`src/rtl/ycbcr_pkg.sv`:
```
// Shared BT.601 full-range Q2.14 constants and types for the RGB<->YCbCr converters.
package ycbcr_pkg;

    localparam int unsigned Q_SHIFT = 14;
    localparam int          ROUND_K = 8192;

    localparam int K_YR  = 4899;
    localparam int K_YG  = 9617;
    localparam int K_YB  = 1868;
    localparam int K_CBR = -2765;
    localparam int K_CBG = -5427;
    localparam int K_CBB = 8192;
    localparam int K_CRR = 8192;
    localparam int K_CRG = -6860;
    localparam int K_CRB = -1332;

    typedef enum logic {
        PH_EVEN = 1'b0,
        PH_ODD  = 1'b1
    } phase_e;

    typedef struct packed {
        logic sof;
        logic eol;
    } side_t;

    // Mid-scale chroma offset pre-shifted into Q2.14.
    function automatic logic signed [31:0] chroma_offset(input int unsigned bw);
        return 32'sd1 <<< (bw - 1 + Q_SHIFT);
    endfunction

endpackage

```
`src/rtl/q14_round_clamp.sv`:
```
// Rounds a signed Q2.14 accumulator to an integer pixel and clamps it to 0..2^BW-1.
module q14_round_clamp
    import ycbcr_pkg::*;
#(
    parameter int unsigned BW = 8
) (
    input  logic signed [31:0]   sum,
    output logic        [BW-1:0] value_c
);

    localparam int MAXV = (1 << BW) - 1;

    logic signed [31:0] rnd;

    always_comb begin
        rnd = (sum + ROUND_K) >>> Q_SHIFT;
        if (rnd < 0) begin
            value_c = '0;
        end else if (rnd > MAXV) begin
            value_c = BW'(MAXV);
        end else begin
            value_c = BW'(rnd);
        end
    end

endmodule

```
`src/rtl/rgb_to_ycbcr422.sv`:
```
// RGB to co-sited YCbCr 4:2:2 converter: MAC, round/clamp, then chroma-phase pack.
module rgb_to_ycbcr422
    import ycbcr_pkg::*;
#(
    parameter int unsigned BW    = 8,
    parameter int unsigned COEFW = 16
) (
    input  logic          clk,
    input  logic          rstn,
    input  logic          valid_in,
    output logic          ready_in,
    input  logic          sof_in,
    input  logic          eol_in,
    input  logic [BW-1:0] R_in,
    input  logic [BW-1:0] G_in,
    input  logic [BW-1:0] B_in,
    output logic          valid_out,
    input  logic          ready_out,
    output logic          sof_out,
    output logic          eol_out,
    output logic [BW-1:0] Y_out,
    output logic [BW-1:0] C_out,
    output logic          c_is_cr
);

    localparam logic signed [31:0] C_OFS = chroma_offset(BW);

    // Coefficient quantised to COEFW bits, then sign-extended for a 32-bit product.
    function automatic logic signed [31:0] mac(input int k, input logic [BW-1:0] x);
        logic signed [COEFW-1:0] kq;
        kq = COEFW'(k);
        return 32'(kq) * $signed(32'(x));
    endfunction

    logic en;
    assign en       = !valid_out || ready_out;
    assign ready_in = en;

    // S1: multiply-accumulate
    logic               s1_valid;
    side_t              s1_side;
    logic signed [31:0] s1_y;
    logic signed [31:0] s1_cb;
    logic signed [31:0] s1_cr;

    always_ff @(posedge clk or negedge rstn) begin
        if (!rstn) begin
            s1_valid <= 1'b0;
            s1_side  <= '0;
            s1_y     <= '0;
            s1_cb    <= '0;
            s1_cr    <= '0;
        end else if (en) begin
            s1_valid <= valid_in;
            s1_side  <= '{sof: sof_in & valid_in, eol: eol_in & valid_in};
            if (valid_in) begin
                s1_y  <= mac(K_YR, R_in) + mac(K_YG, G_in) + mac(K_YB, B_in);
                s1_cb <= mac(K_CBR, R_in) + mac(K_CBG, G_in) + mac(K_CBB, B_in) + C_OFS;
                s1_cr <= mac(K_CRR, R_in) + mac(K_CRG, G_in) + mac(K_CRB, B_in) + C_OFS;
            end
        end
    end

    // S2: round and clamp
    logic [BW-1:0] y_c;
    logic [BW-1:0] cb_c;
    logic [BW-1:0] cr_c;

    q14_round_clamp #(.BW(BW)) u_rc_y  (.sum(s1_y),  .value_c(y_c));
    q14_round_clamp #(.BW(BW)) u_rc_cb (.sum(s1_cb), .value_c(cb_c));
    q14_round_clamp #(.BW(BW)) u_rc_cr (.sum(s1_cr), .value_c(cr_c));

    logic          s2_valid;
    side_t         s2_side;
    logic [BW-1:0] s2_y;
    logic [BW-1:0] s2_cb;
    logic [BW-1:0] s2_cr;

    always_ff @(posedge clk or negedge rstn) begin
        if (!rstn) begin
            s2_valid <= 1'b0;
            s2_side  <= '0;
            s2_y     <= '0;
            s2_cb    <= '0;
            s2_cr    <= '0;
        end else if (en) begin
            s2_valid <= s1_valid;
            s2_side  <= s1_side;
            if (s1_valid) begin
                s2_y  <= y_c;
                s2_cb <= cb_c;
                s2_cr <= cr_c;
            end
        end
    end

    // S3: chroma phase FSM; sof forces the even phase
    phase_e        phase_q;
    phase_e        phase_d;
    logic [BW-1:0] cr_hold;
    logic [BW-1:0] c_sel_c;
    logic          cis_c;
    logic          hold_ld_c;
    logic          adv_c;

    always_ff @(posedge clk or negedge rstn) begin
        if (!rstn) begin
            phase_q <= PH_EVEN;
        end else begin
            phase_q <= phase_d;
        end
    end

    always_comb begin
        phase_d   = phase_q;
        c_sel_c   = s2_cb;
        cis_c     = 1'b0;
        hold_ld_c = 1'b0;
        adv_c     = en && s2_valid;
        if (s2_side.sof || phase_q == PH_EVEN) begin
            hold_ld_c = adv_c;
            if (adv_c) begin
                phase_d = s2_side.eol ? PH_EVEN : PH_ODD;
            end
        end else begin
            c_sel_c = cr_hold;
            cis_c   = 1'b1;
            if (adv_c) begin
                phase_d = PH_EVEN;
            end
        end
    end

    always_ff @(posedge clk or negedge rstn) begin
        if (!rstn) begin
            valid_out <= 1'b0;
            sof_out   <= 1'b0;
            eol_out   <= 1'b0;
            Y_out     <= '0;
            C_out     <= '0;
            c_is_cr   <= 1'b0;
            cr_hold   <= '0;
        end else if (en) begin
            valid_out <= s2_valid;
            if (s2_valid) begin
                sof_out <= s2_side.sof;
                eol_out <= s2_side.eol;
                Y_out   <= s2_y;
                C_out   <= c_sel_c;
                c_is_cr <= cis_c;
            end
            if (hold_ld_c) begin
                cr_hold <= s2_cr;
            end
        end
    end

endmodule

```
`config.mk`:
```
export PLATFORM = ihp-sg13g2
export DESIGN_NAME = rgb_to_ycbcr422
export DESIGN_NICKNAME = d
export VERILOG_FILES = /design/src/rtl/ycbcr_pkg.sv /design/src/rtl/q14_round_clamp.sv /design/src/rtl/rgb_to_ycbcr422.sv
export SDC_FILE = /design/constraint.sdc
export NUM_CORES = 1
export LEC_CHECK = 0
export ABC_AREA = 1
export BUFFER_PORTS_ARGS = -buffer_cell sg13g2_buf_2
export CAP_MARGIN = 10
export CORE_MARGIN = 24
export CORE_UTILIZATION = 45
export CTS_CLUSTER_DIAMETER = 200
export DETAILED_ROUTE_END_ITERATION = 8
export SKIP_CTS_REPAIR_TIMING = 1
export SLEW_MARGIN = 10
export SYNTH_ARGS = -nofsm -noshare
export SYNTH_HDL_FRONTEND = slang
export SYNTH_SLANG_ARGS = --single-unit
```
`constraint.sdc`:
```
create_clock -name clk -period 4.3 [get_ports clk]
set_input_delay 0.215 -clock clk [delete_from_list [all_inputs] [get_ports clk]]
set_output_delay 0.215 -clock clk [all_outputs]
set_load 0.01 [all_outputs]
```
# Word level (Yosys, flattened, before mapping)
# Cells that the tools add are included.
# word_totals
memories	0
out_inout_bits	21
rom_bits	0
mem_bits_rw	0
inputBits	30
wordCells	68
regBits	155
latch_bits	0
# classes
eq_ne	0
mul	7
n_bitwise	3
muxes	13
n_lt_le_gt_ge	6
n_div	0
reduce_logical	8
n_addsub	11
n_shift	0
# op_table
cell	count
adder 32 x 15 -> 32 bit, second input constant	3
2-to-1 mux 8 bit	7
> comparator 18 x 9 -> 1 bit, second input constant	3
less-than comparator 18 x 1 -> 1 bit, second input constant	3
adder 25 x 23 -> 26 bit, second input constant	2
adder 22 x 23 -> 24 bit	2
adder 24 x 21 -> 25 bit	1
adder 24 x 22 -> 25 bit	1
adder 23 x 19 -> 24 bit	1
adder 21 x 22 -> 23 bit	1
multiplier 14 x 9 -> 23 bit, first input constant	1
multiplier 13 x 9 -> 22 bit, first input constant	1
multiplier 14 x 8 -> 22 bit, first input constant	1
multiplier 12 x 9 -> 21 bit, first input constant	1
multiplier 13 x 8 -> 21 bit, first input constant	1
multiplier 10 x 9 -> 19 bit, first input constant	1
multiplier 9 x 8 -> 17 bit, first input constant	1
AND reduction 2 bit	4
2-to-1 mux 1 bit	6
bitwise AND 1 bit	2
logical OR 1 bit	2
logical AND 1 bit	1
zero test 1 bit	1
NOT 1 bit	1

# Depth between registers and ports, before layout
# Gate-level depths: netlist of run 1.
# logic_depth
word_depth	5
mapped_depth	46
depth_no_buf	44

# Hierarchy
# From an unflattened synthesis of run 1, not the netlist that was laid out.
# unflattened
cells_unflattened	3151
hier_area_um2	34832.2
# by_module_without_submodules
module	area_each_um2	seq_area_each_um2	n_inst	cells_each
rgb_to_ycbcr422	33389.8	5927.6	1	2998
q14_round_clamp	480.8	0.0	3	51

# Least setup slack after synthesis of run 1
# No wires, ideal clock.
# synth_timing
path_type	input to register
startpoint	input port B_in[5]
endpoint	register s1_y[18]
t_required_ps	4177
path_buffers	4
stages	28
path_slack_ps	1181
setup_ps	123
arrival_time_ps	2996
path_cell_list	buf_16 -> buf_16 -> xor2_1 -> buf_8 -> xnor2_1 -> xnor2_1 -> xnor2_1 -> a21oi_1 -> xor2_1 -> nor2b_2 -> nand2b_1 -> inv_2 -> nand3_1 -> nand2_2 -> a21o_2 -> xnor2_1 -> xor2_1 -> xnor2_1 -> nor2_1 -> nand2b_1 -> xnor2_1 -> or2_1 -> buf_2 -> and2_1 -> nand4_1 -> a21oi_1 -> nand3b_1 -> o21ai_1
# synth_via
elab_chain_cells	2
# synth_rtl
element	line	source
start: declaration	rgb_to_ycbcr422.sv:16	input logic [BW-1:0] B_in,
multiplier 9 x 8 -> 17 bit	rgb_to_ycbcr422.sv:32	return 32'(kq) * $signed(32'(x));
adder 23 x 19 -> 24 bit	rgb_to_ycbcr422.sv:57	s1_y <= mac(K_YR, R_in) + mac(K_YG, G_in) + mac(K_YB, B_in);
end signal: assignment	rgb_to_ycbcr422.sv:57	
end: declaration	rgb_to_ycbcr422.sv:42	logic signed [31:0] s1_y;
# No other way between the ends.
# A chain may end at the register's enable or synchronous reset.

# Worst setup path in the final report of run 1
# layout_timing
startpoint	input port B_in[4]
endpoint	register s1_y[21]
# Same word-level chain as after synthesis.

==> results of run 1 <==
==> state kept, by name (all words and copies together), names as in the netlist, 2 cells and up <==
name,cells
s1_cb,9
s1_cr,9
s1_y,9
C_out,8
Y_out,8
cr_hold,8
s2_cb,8
s2_cr,8
s2_y,8
s1_side,2
s2_side,2
==> stage by stage <==
step                      hold WS (ns)  setup WS (ns)  instance area (µm²)  total power [mW]
final                           0.0956          0.666                31000              10.3
after global routing            0.0848          0.238                31000              11.3
after CTS                       0.0774          0.678                31000              10.3
after detailed placement         0.283          0.396                30200              9.46
after global placement           0.279          0.385                30200              9.29
after floorplan                  0.268           1.18                30400              8.02
==> where the power goes <==
group,switching (mW),internal (mW)
logic,4.51,3.23
registers,0.105,1.64
clock network,0.247,0.563
total,4.87,5.43
==> logic make-up after synthesis <==
group	Yosys count	synth area share (%)
AO/OA/AOI/OAI	454	14.3
XOR/XNOR	558	26.6
buffers and inverters	425	10.4
flip-flops	86	13.8
multiplexers	2	0.119
AND/OR/NAND/NOR	1286	34.7
==> routing by layer <==
metal | wire length, µm | share of wire [%] | GRT usage, % | vias to the layer above
Metal1 | - | - | - | 8986
Metal2 | 34300 | 49 | 23.0 | 7850
Metal3 | 31500 | 45 | 15.9 | 541
Metal4 | 3960 | 5.7 | 0.275 | 8
Metal5 | 25 | 0.036 | 0 | -
==> worst min path at each step <==
| stage | from | endpoint | slack [ns] | cells after the start |
|---|---|---|---|---|
| finish | sof_in | s1_side[1] | 0.1 | 3 |
| global route | sof_in | s1_side[1] | 0.08 | 3 |
| CTS | sof_in | s1_side[1] | 0.08 | 3 |
| detailed placement | cr_hold[6] | cr_hold[6] | 0.28 | 2 |
| global placement | cr_hold[6] | cr_hold[6] | 0.28 | 2 |
| floorplan | s1_side[0] | s1_side[0] | 0.27 | 2 |
==> layout make-up <==
cell class / instances / area, µm² / share of cell area, %
Clock inverter: 10 / 54.4 / 0.175
Inverter: 327 / 1860 / 5.99
Clock buffer: 17 / 749 / 2.42
Multi-Input combinational cell: 2300 / 23000 / 74.3
Sequential cell: 86 / 4210 / 13.6
Timing Repair Buffer: 140 / 1110 / 3.58
==> worst max-delay path: cells and delay by family <==
family / cells / cell delay [ns]
xor gates and xnor gates: 1 / 0.12
buffers and inverters: 6 / 0.62
and+or+nand+nor: 34 / 2.74
AOI/OAI and AO/OA: 1 / 0.10
==> cell usage in the layout, fill, tap and decap left out, types with 2 or more instances in the layout <==
| cell type | synthesis | layout |
|---|---|---|
| sg13g2_a21o_1 | 35 | 35 |
| sg13g2_a21oi_1 | 233 | 233 |
| sg13g2_a21oi_2 | 5 | 5 |
| sg13g2_a22oi_1 | 39 | 39 |
| sg13g2_and2_1 | 51 | 51 |
| sg13g2_buf_1 | 40 | 87 |
| sg13g2_buf_16 | 4 | 16 |
| sg13g2_buf_2 | 23 | 53 |
| sg13g2_dfrbpq_1 | 86 | 86 |
| sg13g2_inv_1 | 301 | 311 |
| sg13g2_inv_2 | 21 | 21 |
| sg13g2_inv_4 | 3 | 3 |
| sg13g2_inv_8 | 2 | 2 |
| sg13g2_mux2_1 | 2 | 2 |
| sg13g2_nand2_1 | 446 | 446 |
| sg13g2_nand2_2 | 77 | 77 |
| sg13g2_nand2b_1 | 79 | 79 |
| sg13g2_nand2b_2 | 3 | 3 |
| sg13g2_nand3_1 | 137 | 137 |
| sg13g2_nand3b_1 | 17 | 17 |
| sg13g2_nand4_1 | 10 | 10 |
| sg13g2_nor2_1 | 323 | 323 |
| sg13g2_nor2_2 | 6 | 6 |
| sg13g2_nor2b_1 | 107 | 107 |
| sg13g2_nor2b_2 | 2 | 2 |
| sg13g2_nor3_1 | 14 | 14 |
| sg13g2_o21ai_1 | 140 | 140 |
| sg13g2_or2_1 | 11 | 11 |
| sg13g2_xnor2_1 | 354 | 354 |
| sg13g2_xor2_1 | 204 | 204 |
==> Flow_metrics.wiki, run 1 <==
{| class="wikitable"
! Metric !! Value
|-
| Clock latency reported for the late side of the worst-skew pair || 0.29 ns
|-
| Static leakage || 2340 nW
|-
| Final hold viol count || 0
|-
| Number of detailed-routing iterations run before antenna repair || 5
|-
| Synthesized instance count || 2811
|-
| Largest net degree at the start of global routing || 17
|-
| Skew final || 0.00696 ns
|-
| Share of the core filled with cells || 46.5%
|-
| Most used DFF post-synth || sg13g2_dfrbpq_1
|-
| Slew Limit Fails || 0
|-
| Floorplan die area || 94900 µm²
|-
| Instance count after placement with tap cells included || 2853
|-
| Peak clock frequency supported by timing || 0.275 GHz
|-
| Max-cap violations || 0
|-
| Final sum of negative setup slack || 0 ns
|-
| Syn_nets || 2841
|-
| Most used standard cells in the synthesized netlist || 446 x sg13g2_nand2_1, 354 x sg13g2_xnor2_1, 323 x sg13g2_nor2_1, 301 x sg13g2_inv_1, 233 x sg13g2_a21oi_1
|-
| Total Nets Final || 2902
|-
| Tightest Hold Check Type || input pin to flop
|-
| TritonCTS clock tree || built
|-
| Critical setup path kind || input pin to flop
|-
| Reg2Reg Launch Point || valid_out
|-
| Pwr dens || 332 nW/µm²
|-
| Cell row count || 68
|-
| Final cell count without fillers || 2880
|-
| Critical path's most frequent cell || sg13g2_nand2_2
|-
| Per-instance average area after synthesis || 10.8 µm²
|-
| Unique cell type count in the Yosys netlist || 37
|-
| Routed len/inst || 24.3 µm
|-
| R2R depth || 10
|-
| Via count of the first global-routing pass || 16600
|-
| H-Tree Level Count || 4
|-
| Fill cell count || 4324
|-
| DP Wirelength || 61100 µm
|-
| Cell with the most instances after synthesis || sg13g2_nand2_1
|-
| Final worst path period share || 84.5%
|-
| Top area cells in the synthesized netlist || sg13g2_xnor2_1 17%, sg13g2_dfrbpq_1 14%, sg13g2_nand2_1 11%
|-
| Critical path endpoint category || flop
|-
| Top cell type's share of synthesized area || 16.9%
|-
| Die Y || 308 µm
|-
| Synth area leader || sg13g2_xnor2_1
|-
| Clock period minus worst slack || 3.63 ns
|-
| Width of the die || 308 µm
|-
| Largest driver fanout on the critical path || 6
|-
| Worst path arrival time || 3.81 ns
|-
| Post-detailed-routing wire length || 69800 µm
|-
| Cell chosen for the clock root || sg13g2_buf_8
|-
| Yosys warnings || 1
|-
| Critical Path Source || B_in[4]
|-
| Weighted congestion reported at the end of routability-driven placement || 0.535
|-
| Overflow after GRT || 0
|-
| Average vias per placed instance || 6.04
|-
| Wire length of the first global-routing pass || 108000 µm
|-
| Global-route usage over all layers || 9.60%
|-
| Slew Limit Headroom || 83.2%
|-
| Delay contributed by the slowest stage of the critical path || 0.21 ns
|-
| Capture point of the worst reg-to-reg path || s1_cr[14]
|-
| Worst setup SP type || input pin
|-
| Initial standard-cell utilization of the core || 45.6%
|-
| Number of design-rule violations left by the first detailed-router iteration || 1048
|-
| Number of endpoints failing setup at the final stage || 0
|-
| Number of antenna violations at the first check in global routing || 0
|-
| Ports placed on the boundary || 51
|-
| Number of sinks on the clock net || 86
|-
| Count of vias placed by the detailed router || 17400
|-
| Synthesized flop and latch total || 86
|-
| Number of buffers inserted by port buffering || 50
|-
| Clock transition at the register clock pins on the worst setup and hold paths after CTS || 0.03 ns
|-
| P&R area growth vs syn || 1.99%
|-
| DR DRC count || 0
|-
| Worst IR Drop VDD || 35.9 mV
|-
| Outcome || finished, violations left
|-
| Clock tree buffer depth || 2
|-
| Violations in the final reports || fanout limit
|-
| R2r setup slk || 2.57 ns
|-
| Number of max-fanout violations in the final report || 1
|-
| Req. time, crit path || 4.47 ns
|-
| Post-detailed-route count of antenna-violating nets || 0
|-
| Worst-path cell with the longest stage delay || sg13g2_nand3_1
|-
| Termination of the worst setup path || s1_y[21]
|-
| Total core area || 66700 µm²
|-
| TritonCTS Buffers || 17
|-
| Well-Tap Cells || 0
|-
| Fraction of final layout cells with drive strength greater than 1 || 6.67%
|-
| Sequential-to-total area share from yosys stat || 13.8%
|-
| Post-synth design cell area || 30400 µm²
|-
| Antenna Diode Count || 0
|-
| RSZ-0062 raised after global routing || no
|-
| Actual slew at the worst max-slew pin || 0.422 ns
|}
Note: power is estimated with default switching activity, not from simulation.
==> inputs of run 2 (changes only) <==
==> constraint.sdc (replaced) <==
create_clock -name clk -period 3 [get_ports clk]
set_input_delay 0.15 -clock clk [delete_from_list [all_inputs] [get_ports clk]]
set_output_delay 0.15 -clock clk [all_outputs]
set_load 0.01 [all_outputs]
==> Flow_metrics.wiki, run 2 (same netlist as run 1, synthesis figures left out) <==
{| class="wikitable"
! Metric !! Value
|-
| Well-Tap Cells || 0 (unchanged)
|-
| Largest registers ranked by flip-flop count || s1_cb (9), s1_cr (9), s1_y (9)
|-
| Worst-path cell with the longest stage delay || sg13g2_xnor2_1
|-
| Number of design-rule violations left by the first detailed-router iteration || 1122 (+7.1%)
|-
| Average vias per placed instance || 5.38 (-11%)
|-
| Critical path's most frequent cell || sg13g2_xnor2_1
|-
| Via count of the first global-routing pass || 19300 (+16%)
|-
| Max-cap violations || 0 (unchanged)
|-
| Buffers plus inverters on the worst setup path || 5 (-1)
|-
| Weighted congestion reported at the end of routability-driven placement || 0.558 (+4.3%)
|-
| Largest driver fanout on the critical path || 7 (+1)
|-
| Floorplan die area || 94900 µm² (unchanged)
|-
| GRT busiest layer || Metal2
|-
| Total area of multi-input combinational cells || 23500 µm² (+2.1%)
|-
| Ports placed on the boundary || 51 (unchanged)
|-
| Outcome || finished, violations left
|-
| Place WS || -0.482 ns (-0.878 ns)
|-
| TritonCTS clock tree || built
|-
| Worst IR Drop VDD || 28.7 mV (-20%)
|-
| TritonCTS Buffers || 17 (unchanged)
|-
| Delay contributed by the slowest stage of the critical path || 0.17 ns (-0.04 ns)
|-
| Req. time, crit path || 3.18 ns (-1.29 ns)
|-
| DR DRC count || 0 (unchanged)
|-
| Worst path arrival time || 3.29 ns (-0.52 ns)
|-
| Final sum of negative setup slack || -0.632 ns (-0.632 ns)
|-
| Number of endpoints failing setup at the final stage || 11 (+11)
|-
| Global-route usage over all layers || 10.6% (+0.96 points)
|-
| Die Y || 308 µm (unchanged)
|-
| Fill cell count || 4016 (-7.1%)
|-
| Gate family responsible for the most delay along the worst path || simple AND/OR/NAND/NOR gates
|-
| Critical setup path kind || input pin to flop
|-
| RSZ-0062 raised after global routing || yes
|-
| Actual slew at the worst max-slew pin || 0.326 ns (-0.0958 ns)
|-
| Clock period minus worst slack || 3.12 ns
|-
| Post-detailed-routing wire length || 79700 µm (+14%)
|-
| Slew Limit Fails || 0 (unchanged)
|-
| Total Nets Final || 3877 (+34%)
|-
| Number of antenna violations at the first check in global routing || 0 (unchanged)
|-
| Post-detailed-route count of antenna-violating nets || 0 (unchanged)
|-
| Worst setup SP type || input pin
|-
| Commonest non-fill, non-tap cell in the layout || sg13g2_buf_1
|-
| Cell row count || 68 (unchanged)
|-
| Number of sinks on the clock net || 86 (unchanged)
|-
| Routed len/inst || 20.7 µm (-15%)
|-
| Width of the die || 308 µm (unchanged)
|-
| Register area || 4210 µm² (unchanged)
|-
| Number of detailed-routing iterations run before antenna repair || 5 (unchanged)
|-
| Wire length of the first global-routing pass || 120000 µm (+12%)
|-
| H-Tree Level Count || 4 (unchanged)
|-
| Skew final || 0.00427 ns (-0.00269 ns)
|-
| Fraction of final layout cells with drive strength greater than 1 || 10.8% (+4.2 points)
|-
| Overflow after GRT || 0 (unchanged)
|-
| Total core area || 66700 µm² (unchanged)
|-
| Peak clock frequency supported by timing || 0.321 GHz
|-
| Final worst path period share || 104%
|-
| Largest net degree at the start of global routing || 17 (unchanged)
|-
| P&R area growth vs syn || 29.3%
|-
| Violations in the final reports || fanout limit, setup timing
|-
| Static leakage || 1900 nW (-19%)
|-
| Final hold viol count || 0 (unchanged)
|-
| Grt Metal4 use || 0.501% (+0.23 points)
|-
| Clock tree buffer depth || 2 (unchanged)
|-
| DP Wirelength || 68800 µm (+13%)
|-
| Antenna Diode Count || 0 (unchanged)
|-
| Clock transition at the register clock pins on the worst setup and hold paths after CTS || 0.03 ns (about the same)
|-
| Cell chosen for the clock root || sg13g2_buf_8
|-
| Number of max-fanout violations in the final report || 1 (unchanged)
|-
| Global routing usage on Metal3 || 16.3% (+0.43 points)
|-
| Clock latency reported for the late side of the worst-skew pair || 0.29 ns (about the same)
|-
| Initial standard-cell utilization of the core || 45.6% (unchanged)
|-
| Slew Limit Headroom || 87.0% (+3.8 points)
|-
| Pwr dens || 458 nW/µm² (+38%)
|-
| Most used cells in the layout excluding fill and tap cells || 968 x sg13g2_buf_1, 381 x sg13g2_nand2_1, 354 x sg13g2_xnor2_1
|-
| Critical path endpoint category || flop
|-
| Count of vias placed by the detailed router || 20800 (+19%)
|-
| Final WS setup || -0.116 ns (-0.783 ns)
|-
| Tightest Hold Check Type || input pin to flop
|-
| Number of buffers inserted by port buffering || 50 (unchanged)
|-
| Metal2 GRT Util || 26.5% (+3.5 points)
|}
[run 2: worst reg2reg max path, stage delays in order, from the launching register on]
cell and delay, ns:
sg13g2_dfrbpq_1 0.18, sg13g2_nor2b_1 0.28, sg13g2_nor2_1 0.23, sg13g2_nand2_1 0.16, sg13g2_buf_1 0.18, sg13g2_buf_1 0.16, sg13g2_buf_1 0.19, sg13g2_nand2_1 0.09
sg13g2_o21ai_1 0.05
[run 2: final timing paths]
| kind | from | endpoint | slack [ns] | cells past startpoint |
|---|---|---|---|---|
| min in group asynchronous | rstn | phase_q | 0.05 | 1 |
| hold / removal | eol_in | s1_side[0] | 0.03 | 3 |
| hold reg to reg | s1_side[0] | s1_side[0] | 0.29 | 2 |
| setup / recovery | B_in[2] | s1_cr[20] | -0.12 | 32 |
| setup reg to reg | valid_out | cr_hold[3] | 1.35 | 8 |
| max in group asynchronous | rstn | s1_y[14] | 2.01 | 5 |
[run 2: power by group]
group          total, mW  switching [mW]  internal [mW]
Sequential          2.51           0.162           2.35
Clock               1.16           0.351          0.807
Combinational       14.4            7.58           6.78
[run 2: cell type report]
cell class              count  area share, %
flip-flops and latches     86           10.7
clock inverters            10          0.138
inverters                 327           4.81
repair buffers           1115           22.7
multi-input cells        2300           59.8
clock buffers              17           1.90
[run 2: routing by layer]
layer | part of all wire (%) | routed length [µm]
Metal3 | 41 | 33000
Metal2 | 51 | 40800
Metal5 | 0.083 | 66
Metal4 | 7.3 | 5850
[run 2: stage by stage]
stage | cell area, µm² | hold WS (ns) | power, mW | instances | utilization (%)
after global placement | 36900 | 0.278 | 15.4 | 3742 | 55.3
after detailed placement | 36900 | 0.283 | 15.9 | 3742 | 55.3
after CTS | 37700 | 0.0339 | 17.1 | 3769 | 56.5
after global routing | 39300 | 0.0235 | 19.8 | 3855 | 59.0
after floorplan | 30400 | 0.247 | 11.5 | 2811 | -
final | 39300 | 0.0334 | 18.0 | 3855 | 59.0
